$ cat src/rtl/idma_obi_write_ot.sv
// iDMA OBI write port with multiple outstanding beats: drains the aligned
// byte-lane buffer one burst descriptor at a time and returns one response per burst.
module idma_obi_write_ot #(
  parameter int unsigned DataWidth       = 32,
  parameter int unsigned AddrWidth       = 32,
  parameter int unsigned LenWidth        = 16,
  parameter int unsigned MaxOutstanding  = 4,
  parameter bit          MaskInvalidData = 1'b1,
  localparam int unsigned StrbWidth      = DataWidth / 8
) (
  input  logic                 clk_i,
  input  logic                 rst_ni,
  input  logic                 meta_valid_i,
  output logic                 meta_ready_o,
  input  logic [AddrWidth-1:0] meta_addr_i,
  input  logic [LenWidth-1:0]  meta_beats_i,
  input  logic [StrbWidth-1:0] meta_first_strb_i,
  input  logic [StrbWidth-1:0] meta_last_strb_i,
  input  logic [DataWidth-1:0] buffer_out_i,
  input  logic [StrbWidth-1:0] buffer_out_valid_i,
  output logic [StrbWidth-1:0] buffer_out_ready_o,
  output logic                 obi_req_o,
  output logic                 obi_we_o,
  output logic [AddrWidth-1:0] obi_addr_o,
  output logic [StrbWidth-1:0] obi_be_o,
  output logic [DataWidth-1:0] obi_wdata_o,
  input  logic                 obi_gnt_i,
  input  logic                 obi_rvalid_i,
  input  logic                 obi_err_i,
  output logic                 rsp_valid_o,
  input  logic                 rsp_ready_i,
  output logic                 rsp_error_o,
  output logic                 busy_o
);

  localparam int unsigned CntW = $clog2(MaxOutstanding + 1);
  localparam int unsigned PtrW = (MaxOutstanding > 1) ? $clog2(MaxOutstanding) : 1;

  localparam logic [CntW-1:0]      MaxCnt    = CntW'(MaxOutstanding);
  localparam logic [PtrW-1:0]      LastPtr   = PtrW'(MaxOutstanding - 1);
  localparam logic [AddrWidth-1:0] AddrStep  = AddrWidth'(StrbWidth);
  localparam logic [AddrWidth-1:0] AlignMask = ~AddrWidth'(StrbWidth - 1);

  localparam logic [0:0] StIdle  = 1'b0;
  localparam logic [0:0] StBurst = 1'b1;

  logic [0:0]           state_q;
  logic [AddrWidth-1:0] addr_q;
  logic [LenWidth-1:0]  rem_q;
  logic                 first_q;
  logic [StrbWidth-1:0] first_strb_q;
  logic [StrbWidth-1:0] last_strb_q;

  logic [CntW-1:0]      ot_cnt_q;
  logic [CntW-1:0]      rsp_credit_q;
  logic                 err_acc_q;

  // Last-beat flags of granted beats, in grant order
  logic [MaxOutstanding-1:0] lf_mem_q;
  logic [PtrW-1:0]           lf_wr_q;
  logic [PtrW-1:0]           lf_rd_q;

  // Per-burst error flags waiting for the response handshake
  logic [MaxOutstanding-1:0] rf_mem_q;
  logic [PtrW-1:0]           rf_wr_q;
  logic [PtrW-1:0]           rf_rd_q;
  logic [CntW-1:0]           rf_cnt_q;

  logic                 in_burst;
  logic                 is_last;
  logic [StrbWidth-1:0] beat_be;
  logic                 lanes_ok;
  logic                 beat_gnt;
  logic                 last_gnt;
  logic                 meta_hs;
  logic                 burst_done;
  logic                 rsp_hs;

  function automatic logic [PtrW-1:0] ptr_inc(input logic [PtrW-1:0] p);
    return (p == LastPtr) ? '0 : p + PtrW'(1);
  endfunction

  assign in_burst = (state_q == StBurst);
  assign is_last  = (rem_q == '0);

  // NOTE: every always_comb output gets a default first so no path can infer a latch.
  always_comb begin
    beat_be = '1;
    if (first_q && is_last) beat_be = first_strb_q & last_strb_q;
    else if (first_q)       beat_be = first_strb_q;
    else if (is_last)       beat_be = last_strb_q;
    if (!in_burst)          beat_be = '0;
  end

  assign lanes_ok  = ((buffer_out_valid_i & beat_be) == beat_be);
  assign obi_req_o = in_burst && lanes_ok && (ot_cnt_q < MaxCnt) &&
                     (!is_last || (rsp_credit_q < MaxCnt));
  assign beat_gnt  = obi_req_o && obi_gnt_i;
  assign last_gnt  = beat_gnt && is_last;

  assign buffer_out_ready_o = beat_gnt ? beat_be : '0;
  assign obi_we_o           = 1'b1;
  assign obi_addr_o         = in_burst ? addr_q : '0;
  assign obi_be_o           = beat_be;

  always_comb begin
    obi_wdata_o = '0;
    for (int i = 0; i < StrbWidth; i++) begin
      if (in_burst && (beat_be[i] || !MaskInvalidData)) obi_wdata_o[8*i +: 8] = buffer_out_i[8*i +: 8];
    end
  end

  assign meta_ready_o = (state_q == StIdle);
  assign meta_hs      = meta_valid_i && meta_ready_o;
  assign burst_done   = obi_rvalid_i && lf_mem_q[lf_rd_q];
  assign rsp_valid_o  = (rf_cnt_q != '0);
  assign rsp_error_o  = rsp_valid_o && rf_mem_q[rf_rd_q];
  assign rsp_hs       = rsp_valid_o && rsp_ready_i;
  assign busy_o       = in_burst || (ot_cnt_q != '0) || (rsp_credit_q != '0);

  // NOTE: sequential state uses non-blocking assignments only, so every flop
  // samples the pre-edge values regardless of block ordering.
  always_ff @(posedge clk_i or negedge rst_ni) begin
    if (!rst_ni) begin
      state_q      <= StIdle;
      addr_q       <= '0;
      rem_q        <= '0;
      first_q      <= 1'b0;
      first_strb_q <= '0;
      last_strb_q  <= '0;
    end else if (meta_hs) begin
      state_q      <= StBurst;
      addr_q       <= meta_addr_i & AlignMask;
      rem_q        <= meta_beats_i;
      first_q      <= 1'b1;
      first_strb_q <= meta_first_strb_i;
      last_strb_q  <= meta_last_strb_i;
    end else if (beat_gnt) begin
      addr_q  <= addr_q + AddrStep;
      rem_q   <= rem_q - LenWidth'(1);
      first_q <= 1'b0;
      if (is_last) state_q <= StIdle;
    end
  end

  always_ff @(posedge clk_i or negedge rst_ni) begin
    if (!rst_ni) begin
      ot_cnt_q     <= '0;
      rsp_credit_q <= '0;
      err_acc_q    <= 1'b0;
    end else begin
      case ({beat_gnt, obi_rvalid_i})
        2'b10:   ot_cnt_q <= ot_cnt_q + CntW'(1);
        2'b01:   ot_cnt_q <= ot_cnt_q - CntW'(1);
        default: ot_cnt_q <= ot_cnt_q;
      endcase
      case ({last_gnt, rsp_hs})
        2'b10:   rsp_credit_q <= rsp_credit_q + CntW'(1);
        2'b01:   rsp_credit_q <= rsp_credit_q - CntW'(1);
        default: rsp_credit_q <= rsp_credit_q;
      endcase
      if (obi_rvalid_i) err_acc_q <= lf_mem_q[lf_rd_q] ? 1'b0 : (err_acc_q | obi_err_i);
    end
  end

  // NOTE: the FIFO storage is only a few flops, so it is reset along with the
  // pointers; this keeps rsp_error_o and the last flags free of X after reset.
  always_ff @(posedge clk_i or negedge rst_ni) begin
    if (!rst_ni) begin
      lf_mem_q <= '0;
      lf_wr_q  <= '0;
      lf_rd_q  <= '0;
    end else begin
      if (beat_gnt) begin
        lf_mem_q[lf_wr_q] <= is_last;
        lf_wr_q           <= ptr_inc(lf_wr_q);
      end
      if (obi_rvalid_i) lf_rd_q <= ptr_inc(lf_rd_q);
    end
  end

  // The response credit bounds rf_cnt_q, so pushes never find the FIFO full
  always_ff @(posedge clk_i or negedge rst_ni) begin
    if (!rst_ni) begin
      rf_mem_q <= '0;
      rf_wr_q  <= '0;
      rf_rd_q  <= '0;
      rf_cnt_q <= '0;
    end else begin
      if (burst_done) begin
        rf_mem_q[rf_wr_q] <= err_acc_q | obi_err_i;
        rf_wr_q           <= ptr_inc(rf_wr_q);
      end
      if (rsp_hs) rf_rd_q <= ptr_inc(rf_rd_q);
      case ({burst_done, rsp_hs})
        2'b10:   rf_cnt_q <= rf_cnt_q + CntW'(1);
        2'b01:   rf_cnt_q <= rf_cnt_q - CntW'(1);
        default: rf_cnt_q <= rf_cnt_q;
      endcase
    end
  end

  rvalid_needs_outstanding: assert property (
    @(posedge clk_i) disable iff (!rst_ni) obi_rvalid_i |-> (ot_cnt_q != '0));

  rsp_fifo_no_overflow: assert property (
    @(posedge clk_i) disable iff (!rst_ni) burst_done |-> ((rf_cnt_q < MaxCnt) || rsp_hs));

endmodule

$ cat config.mk
export PLATFORM = ihp-sg13g2
export DESIGN_NAME = idma_obi_write_ot
export DESIGN_NICKNAME = d
export VERILOG_FILES = /design/src/rtl/idma_obi_write_ot.sv
export SDC_FILE = /design/constraint.sdc
export NUM_CORES = 1
export LEC_CHECK = 0
export BUFFER_PORTS_ARGS = -buffer_cell sg13g2_buf_2
export CAP_MARGIN = 20
export CORE_MARGIN = 20
export CORE_UTILIZATION = 40
export CTS_BUF_LIST = sg13g2_buf_4 sg13g2_buf_8 sg13g2_buf_16
export DETAILED_ROUTE_END_ITERATION = 12
export PLACE_DENSITY = 0.7
export SYNTH_ARGS = -nofsm -noshare
export SYNTH_HDL_FRONTEND = slang
export SYNTH_SLANG_ARGS = --single-unit
$ cat constraint.sdc
create_clock -name clk_i -period 1.68 [get_ports clk_i]
set_input_delay 0.252 -clock clk_i [delete_from_list [all_inputs] [get_ports clk_i]]
set_output_delay 0.252 -clock clk_i [all_outputs]
set_load 0.005 [all_outputs]
# Word-level counts from Yosys, hierarchy flattened
# Cells that the tools add are included.
# totals
ff_bits,84
elab_cells,118
# classes
n_lt_le_gt_ge,8
mux,37
n_reduce_logical,30
eq_ne,11
addsub,12
n_bitwise,4
# ops
cell,n
32-bit 2-to-1 mux,3
"32-bit by 3-bit adder with 32-bit output, second input constant",1
16-bit 2-to-1 mux,2
8-bit 2-to-1 mux,4
4-bit 2-to-1 mux,5
3-bit one-hot mux with 2 select lines,3
1-bit logical AND,16
16-bit zero test,1
"16-bit by 1-bit subtractor with 16-bit output, second input constant",1
"2-bit == test, second input constant",7
"2-bit by 3-bit < comparator with 1-bit output, second input constant",4
1-bit 2-to-1 mux,10
2-bit nonzero test,5
"3-bit by 1-bit adder with 3-bit output, second input constant",3
3-bit nonzero test,3
"3-bit by 1-bit subtractor with 3-bit output, second input constant",3
"2-bit by 1-bit adder with 2-bit output, second input constant",4
4-bit AND,2
4-bit bitwise mux,2
2-bit 2-to-1 mux,4
"2-bit by 1-bit == test with 1-bit output, second input constant",3
"3-bit < comparator, second input constant",2
1-bit binary-select mux with 2-bit select,2
1-bit demux with 2-bit select,2
other kinds (7),10

# Logic depth before layout (Yosys ltp)
# Gate-level depths: netlist of run 1.
# depth
word_depth,14
mapped_depth,11

# Worst setup path before layout of run 1
# OpenSTA, ideal clock, no wires.
# synth_path
kind,register to register
startpoint,reg rem_q[6]
endpoint,reg lf_mem_q[0]
t_required_ps,1558
path_slack_ps,40
arrival_time_ps,1518
setup_ps,122
stages_incl_launch_ff,11
path_cell_list,dfrbpq_1 -> nor4_2 -> nand4_1 -> buf_4 -> o21ai_1 -> nand4_1 -> buf_4 -> or2_1 -> buf_1 -> nor3_1 -> mux2_1
# synth_via
elab_chain_len,11
word_cells_on_any_way,15
classes_between,eq/ne (1); mux (5); bitwise (1); reduce/logical (8)
# synth_lines
element,line,rtl
"start, declared",49,logic [LenWidth-1:0] rem_q;
"start signal, assigned",134,rem_q <= meta_beats_i;
"start signal, assigned",140,rem_q <= rem_q - LenWidth'(1);
16-bit zero test *,84,assign is_last = (rem_q == '0);
4-bit 2-to-1 mux,91,else if (is_last) beat_be = last_strb_q;
4-bit 2-to-1 mux,90,else if (first_q) beat_be = first_strb_q;
4-bit 2-to-1 mux,89,if (first_q && is_last) beat_be = first_strb_q & last_strb_q;
4-bit 2-to-1 mux,92,if (!in_burst) beat_be = '0;
4-bit AND,95,assign lanes_ok = ((buffer_out_valid_i & beat_be) == beat_be);
4-bit == test,95,
1-bit logical AND (3 in a row),96,assign obi_req_o = in_burst && lanes_ok && (ot_cnt_q < MaxCnt) &&
1-bit logical AND,98,assign beat_gnt = obi_req_o && obi_gnt_i;
"end signal, assigned by index",175,lf_mem_q[lf_wr_q] <= is_last;
"end, declared",59,logic [MaxOutstanding-1:0] lf_mem_q;
# Mark *: on every way between the ends. The rest lies on a longest branch, timed or not.
# A chain may end at the register's enable or synchronous reset.

# Worst setup path after layout of run 1
# layout_path
startpoint,reg rem_q[3]
endpoint,out buffer_out_ready_o[1]
# layout_via
elab_chain_len,12
word_cells_on_any_way,15
classes_between,eq/ne (1); mux (5); bitwise (1); reduce/logical (8)
# layout_lines
element,line,rtl
16-bit zero test *,84,
4-bit 2-to-1 mux,91,
4-bit 2-to-1 mux,90,
4-bit 2-to-1 mux,89,
4-bit 2-to-1 mux,92,
4-bit AND,95,
4-bit == test,95,
1-bit logical AND (3 in a row),96,
1-bit logical AND,98,
4-bit 2-to-1 mux *,101,assign buffer_out_ready_o = beat_gnt ? beat_be : '0;
"end, declared",21,"output logic [StrbWidth-1:0] buffer_out_ready_o,"
# Marks and branches as above.

==> results_dict.tcl, run 1 <==
set metrics [dict create \
    layoutNonFillerInstCount 841 \
    antenna_cells 0 \
    root_buffer "buf_8" \
    synth_warnings 1 \
    seq_area_frac_synth_pct 45.9 \
    timing.final.max_slew_violations 0 \
    global_route.peak_usage_layer "Metal2" \
    worst_relative_slew_slack_pct 80.8 \
    postSynthRegisterBits 82 \
    clk_pin_slew_worst_paths_ns 0.03 \
    rsz0062_at_grt "yes" \
    worst_slew_pin_slew_ns 0.480 \
    tap_cells 0 \
    timing.fmax_mhz 513 \
    synth.largest_area_cell "dfrbpq_1" \
    drt_pass1_iterations 4 \
    cts_tree "built" \
    top_flip_flop_cell_by_instance_count_after_synthesis "dfrbpq_1" \
    die_area_sq_um 35300 \
    placementRows 38 \
    crit_path_start_kind "register" \
    numCtsBuffers 17 \
    instance_count_of_the_mapped_netlist 554 \
    placedCellCount 784 \
    detailed_place_hpwl_mm 17.6 \
    clock_tree.buffer_depth 2 \
    place.port_buffers 171 \
    timing.final.hold_violations 0 \
    synth_largest_type_area_fraction_pct 45.9 \
    final.min_clock_period_ns 1.95 \
    outcome "complete, but fails checks" \
    power.leakage_nw 636 \
    final.setup.worst_slack_ns -0.269 \
    fillerInstances 1117 \
    synthesis.area_sq_um 8750 \
    dp_worst_setup_slack_ns -0.126 \
    globalRouteOverflowTotal 0 \
    synth.lib_cells_used.distinct 32 \
    gpl.final_weighted_congestion 0.602 \
    powerDensity_nw_per_um2 686 \
    drt_iter0_drc 250 \
    report.final.setup_viol 83 \
    wl_mm 22.6 \
    synth_area_per_cell_sq_um 15.8 \
    grt_max_degree 17 \
    total_power_mw 8.53 \
    antenna_found_initial 0 \
    drive_gt1_share_pct 33.8 \
    vias 4760 \
    synth_top_cells_by_area "dfrbpq_1 (46%), xnor2_1 (9.1%), and2_1 (6.6%), nand2_1 (5.1%), o21ai_1 (4.0%)" \
    criticalPathCategory "register to output pin" \
    grt_util_metal3_pct 12.2 \
    route.detailed.wl_per_inst_microns 26.9 \
    cts-htree-levels 4 \
    finalClockSkew_ns 0.00340 \
    crit_path_end_kind "output pin" \
    remaining_antenna_violation_count 0 \
    die_y_microns 188 \
    worst_skew_pair.late_latency_ns 0.29 \
    crit_fanout 7 \
    cts_hold_repair.buffers 0 \
    violations_in_the_final_reports "max-fanout violations, negative setup slack" \
    drt_drc_violations_left 0 \
    place_area_sq_um 10800 \
    die_x_microns 188 \
    timing.hold.worst.class "input pin to register" \
    wire_length_of_the_first_global_routing_pass_mm 34.3 \
    fanout_violations 1 \
    final.hold.worst_slack_ns 0.118 \
    stdcell_area_sq_um 12400 \
    fin_tns_setup_ns -9.65 \
    ratio_of_routed_vias_to_standard_cells 5.66 \
    drv.max_cap_violation_count 0 \
    syn2layout_area_growth_pct 42.1 \
    worstPathArrival_ns 1.70 \
    design.portCount 177 \
    final_core_util_pct 58.7 \
    critPathRequiredTime_ns 1.43 \
    grtUsageTotal_pct 8.38 \
    global_route.usage.metal4_pct 0.0754 \
    floorplan.initialDensity_pct 41.3 \
    min_period_over_period_pct 116 \
    vdd_drop_max_mv 13.1 \
    first_global_vias 4889 \
    core-area_sq_um 21200 \
    grtUsagemetal2_pct 22.5 \
    numnets_final 928 \
    clock_sinks 82 \
]
## registers in the layout (all words and copies together), names as in the netlist
signal and count:
lf_wr_q 2, addr_q 30, last_strb_q 4, rf_cnt_q 3
lf_mem_q 4, rsp_credit_q 3, first_q 1, ot_cnt_q 3
err_acc_q 1, rf_mem_q 4, rem_q 16, in_burst 1
lf_rd_q 2, rf_rd_q 2, first_strb_q 4, rf_wr_q 2
## synth_stat cells, types with 2 or more instances
cell      instances
or3_1             3
nand4_1           9
nand3b_1          3
nand2b_1          2
nor2_1           33
nand2_1          61
xor2_1            3
a21o_1            5
nor2b_1           8
a22oi_1           4
and4_1            3
nor4_2            3
inv_1            23
mux4_1            2
dfrbpq_1         82
mux2_1           19
buf_1            32
o21ai_1          39
buf_2             3
xnor2_1          55
buf_4             6
nor3_1           25
nor4_1           28
and2_1           64
or2_1             6
nand3_1          16
a21oi_1          12
## final cells by class
cell class,instances,area [sq um],area share [%]
multi-input cells,406,4640,37.4
clock inverters,14,76.2,0.613
inverters,23,125,1.01
clock buffers,17,749,6.03
tie cells,3,21.8,0.175
flip-flops and latches,82,4020,32.4
repair buffers,296,2790,22.4
## routing by layer
| metal | up-vias | part of all wire (%) | wire length [microns] |
|---|---|---|---|
| Metal5 | - | 0 | 0 |
| Metal4 | 0 | 3.9 | 884 |
| Metal2 | 2147 | 57 | 12900 |
| Metal3 | 131 | 39 | 8890 |
| Metal1 | 2482 | - | - |
## critical path: stages, from the launching register on
cell and delay [ns]:
dfrbpq_2 0.19, nor4_2 0.19, nand4_1 0.16, buf_4 0.12, o21ai_1 0.14, nand4_1 0.17
buf_4 0.12, nor2_2 0.07, buf_2 0.10, and2_1 0.08, buf_2 0.08
## kinds of logic (layout without fill, tap and decap cells)
family | Yosys count | in the layout | share of synthesized area, %
AND/OR/NAND/NOR | 267 | 267 | 27.6
other | 2 | 3 | 0.166
multiplexers | 21 | 21 | 4.81
AO/OA/AOI/OAI | 60 | 60 | 6.51
buffers and inverters | 64 | 350 | 5.39
flip-flops | 82 | 82 | 45.9
XOR/XNOR | 58 | 58 | 9.63
## what timing repair did
item	CTS	global route
setup buffers	25	18
resized for setup	64	26
pin swaps	51	64
endpoints found under the setup margin	80	99
## report_power, final
| group | switching (mW) | internal (mW) |
|---|---|---|
| registers | 0.399 | 3.59 |
| clock network | 0.651 | 1.45 |
| logic | 1.12 | 1.32 |
| total | 2.17 | 6.36 |
## final timing paths
kind / startpoint / end / slack, ns / cells past startpoint
min in group asynchronous: rst_ni / addr_q[14]$_DFFE_PN0P_ / 0.21 / 1
max: rem_q[3]$_DFFE_PN0P_ / buffer_out_ready_o[1] / -0.27 / 10
max reg2reg: rem_q[3]$_DFFE_PN0P_ / addr_q[17]$_DFFE_PN0P_ / -0.25 / 13
max in group asynchronous: rst_ni / addr_q[2]$_DFFE_PN0P_ / 0.92 / 3
min: meta_addr_i[2] / addr_q[2]$_DFFE_PN0P_ / 0.12 / 3
min reg2reg: rf_cnt_q[2]$_DFFE_PN0P_ / rf_cnt_q[2]$_DFFE_PN0P_ / 0.28 / 1
## layout by cell type, fill, tap and decap left out, drive strengths merged, types with 2 or more instances in the layout
cell type / count
buf: 313
nand4: 9
a21oi: 12
mux2: 19
nand2b: 2
nand3: 16
a22oi: 4
o21ai: 39
xor2: 3
and4: 3
tielo: 2
xnor2: 55
nand2: 61
nor4: 31
a21o: 5
or3: 3
dfrbpq: 82
nor3: 26
nand3b: 3
nor2b: 8
nor2: 34
mux4: 2
and2: 64
inv: 37
or2: 6
No activity file was read; power rests on OpenSTA's default activity.
==> run 2: changes to the inputs <==
--- a/config.mk
+++ b/config.mk
@@ -11,7 +11,7 @@
 export CORE_UTILIZATION = 40
 export CTS_BUF_LIST = sg13g2_buf_4 sg13g2_buf_8 sg13g2_buf_16
 export DETAILED_ROUTE_END_ITERATION = 12
-export PLACE_DENSITY = 0.7
+export PLACE_DENSITY_LB_ADDON = 0.15
 export SYNTH_ARGS = -nofsm -noshare
 export SYNTH_HDL_FRONTEND = slang
 export SYNTH_SLANG_ARGS = --single-unit
==> results_dict.tcl, run 2 (synthesis results as in run 1) <==
set metrics [dict create \
    numCtsBuffers 17 \
    globalRouteOverflowTotal 0 \
    dp_worst_setup_slack_ns -0.114 \
    first_global_vias 4872 \
    cts-htree-levels 4 \
    clock_tree.buffer_depth 2 \
    crit_path_start_kind "register" \
    route.detailed.wl_per_inst_microns 26.8 \
    drt_pass1_iterations 4 \
    fanout_violations 1 \
    reg2reg_setup_slack_ns -0.29 \
    drv.max_cap_violation_count 0 \
    core-area_sq_um 21200 \
    layoutNonFillerInstCount 844 \
    worst_skew_pair.late_latency_ns 0.30 \
    gpl.final_weighted_congestion 0.596 \
    powerDensity_nw_per_um2 680 \
    vias 4677 \
    placementRows 38 \
    ratio_of_routed_vias_to_standard_cells 5.54 \
    antenna_cells 0 \
    worst_slew_pin_slew_ns 0.346 \
    report.final.setup_viol 88 \
    placedCellCount 788 \
    crit_start "rem_q[3]$_DFFE_PN0P_" \
    power_frac_comb_pct 28.2 \
    final.min_clock_period_ns 2.00 \
    outcome "complete, but fails checks" \
    design.portCount 177 \
    most_common_cell_after_layout_fill_and_taps_aside "buf_2" \
    power.net_switching_mw 2.14 \
    timing.critical_path.buf_inv 5 \
    critical_path.reg2reg.startpoint "rem_q[3]$_DFFE_PN0P_" \
    timing.hold.worst.class "input pin to register" \
    final_core_util_pct 59.1 \
    wire_length_of_the_first_global_routing_pass_mm 34.0 \
    crit_fanout 8 \
    cp_cell_sequence "nor4_2 -> nand4_1 -> buf_4 -> o21ai_1 -> nand4_1 -> buf_4 -> buf_1 -> buf_8 -> nor2_2 -> buf_2" \
    cts_tree "built" \
    place_area_sq_um 10900 \
    clock_sinks 82 \
    critPathRequiredTime_ns 1.43 \
    die_y_microns 188 \
    final.setup.worst_slack_ns -0.318 \
    remaining_antenna_violation_count 0 \
    drt_iter0_drc 159 \
    rsz0062_at_grt "yes" \
    detailed_place_hpwl_mm 17.6 \
    tap_cells 0 \
    worst_relative_slew_slack_pct 86.2 \
    total_power_mw 8.51 \
    reg_top3 "addr_q: 30 flops, rem_q: 16 flops" \
    drive_gt1_share_pct 33.4 \
    syn2layout_area_growth_pct 43.1 \
    seq_power_share_pct 47.0 \
    largest_register "addr_q" \
    timing.fmax_mhz 500 \
    criticalPathCategory "register to output pin" \
    floorplan.initialDensity_pct 41.3 \
    clockPowerShare_pct 24.8 \
    root_buffer "buf_8" \
    layout_common_cells "buf_2 (179), buf_1 (91), dfrbpq_1 (78), and2_1 (64), nand2_1 (60)" \
    largest_reg_flops 30 \
    power.internal_mw 6.37 \
    finalClockSkew_ns 0.00933 \
    critical_path.slowest_cell "dfrbpq_2" \
    vdd_drop_max_mv 8.61 \
    die_area_sq_um 35300 \
    cts_hold_repair.buffers 0 \
    grtUsageTotal_pct 8.39 \
    violations_in_the_final_reports "max-fanout violations, negative setup slack" \
    cpPeakStageDelay_ns 0.19 \
    timing.final.hold_violations 0 \
    antenna_found_initial 0 \
    crit_path_end_kind "output pin" \
    crit_path_max_delay_family "simple AND/OR/NAND/NOR gates" \
    numnets_final 931 \
    wl_mm 22.6 \
    stdcell_area_sq_um 12500 \
    min_period_over_period_pct 119 \
    timing.final.max_slew_violations 0 \
    switching_share_pct 25.2 \
    clk_pin_slew_worst_paths_ns 0.03 \
    die_x_microns 188 \
    grt_max_degree 17 \
    min-delay-start "meta_addr_i[16]" \
    place.port_buffers 171 \
    power.leakage_nw 623 \
    drt_drc_violations_left 0 \
    worstPathArrival_ns 1.75 \
]
[run 2: changes by cell type in the layout (fill, tap and decap cells not counted), sizes merged]
cell,before,now
buf,313,316
[run 2: per-stage QoR]
step	TNS (ns)	hold WS, ns
final	-13.41	0.118
after global routing	-22.46	0.0917
after CTS	-8.52	0.0955
after detailed placement	-2.61	0.275
after global placement	-0.932	0.268
after floorplan	0	0.258
[run 2: power groups by stage]
stage | Combinational [mW] | Clock, mW | Sequential, mW
2_1_floorplan | 1.24 | 0 | 3.92
3_3_place_gp | 2.13 | 0 | 3.97
3_5_place_dp | 2.17 | 0 | 4.00
4_1_cts | 2.30 | 2.14 | 3.99
5_1_grt | 2.62 | 2.21 | 4.06
6_report | 2.40 | 2.11 | 4.00
[run 2: per-layer routing]
metal | routed length, microns | global-route usage (%)
Metal3 | 9310 | 12.6
Metal4 | 312 | 0
Metal2 | 13000 | 22.1
Metal5 | 0 | 0
[run 2: tightest hold or removal path, cell delays in order]
cell and delay [ns]:
buf_2 0.06, nand2_1 0.03, o21ai_1 0.04
[run 2: area by class of cell]
type | count | area [sq um]
fillers | 1163 | 8650
multi-input cells | 406 | 4670
flip-flops and latches | 82 | 4020
repair buffers | 299 | 2850
clock buffers | 17 | 749
inverters | 23 | 125
clock inverters | 14 | 76.2
tie cells | 3 | 21.8
[run 2: path summary, 6_finish.rpt]
kind	to	depth (start not counted)
hold / removal	addr_q[16]$_DFFE_PN0P_	3
setup reg to reg	rsp_credit_q[1]$_DFFE_PN0P_	12
setup / recovery	obi_req_o	10
hold reg to reg	rf_cnt_q[2]$_DFFE_PN0P_	1
max in group asynchronous	rem_q[5]$_DFFE_PN0P_	3
min in group asynchronous	addr_q[17]$_DFFE_PN0P_	1
[run 2: timing repair]
| item | 4_1_cts | 5_1_grt |
|---|---|---|
| setup buffers | 25 | 15 |
| setup endpoints to repair | 83 | 97 |
| gates resized for setup | 57 | 28 |
| pin swaps | 26 | 31 |
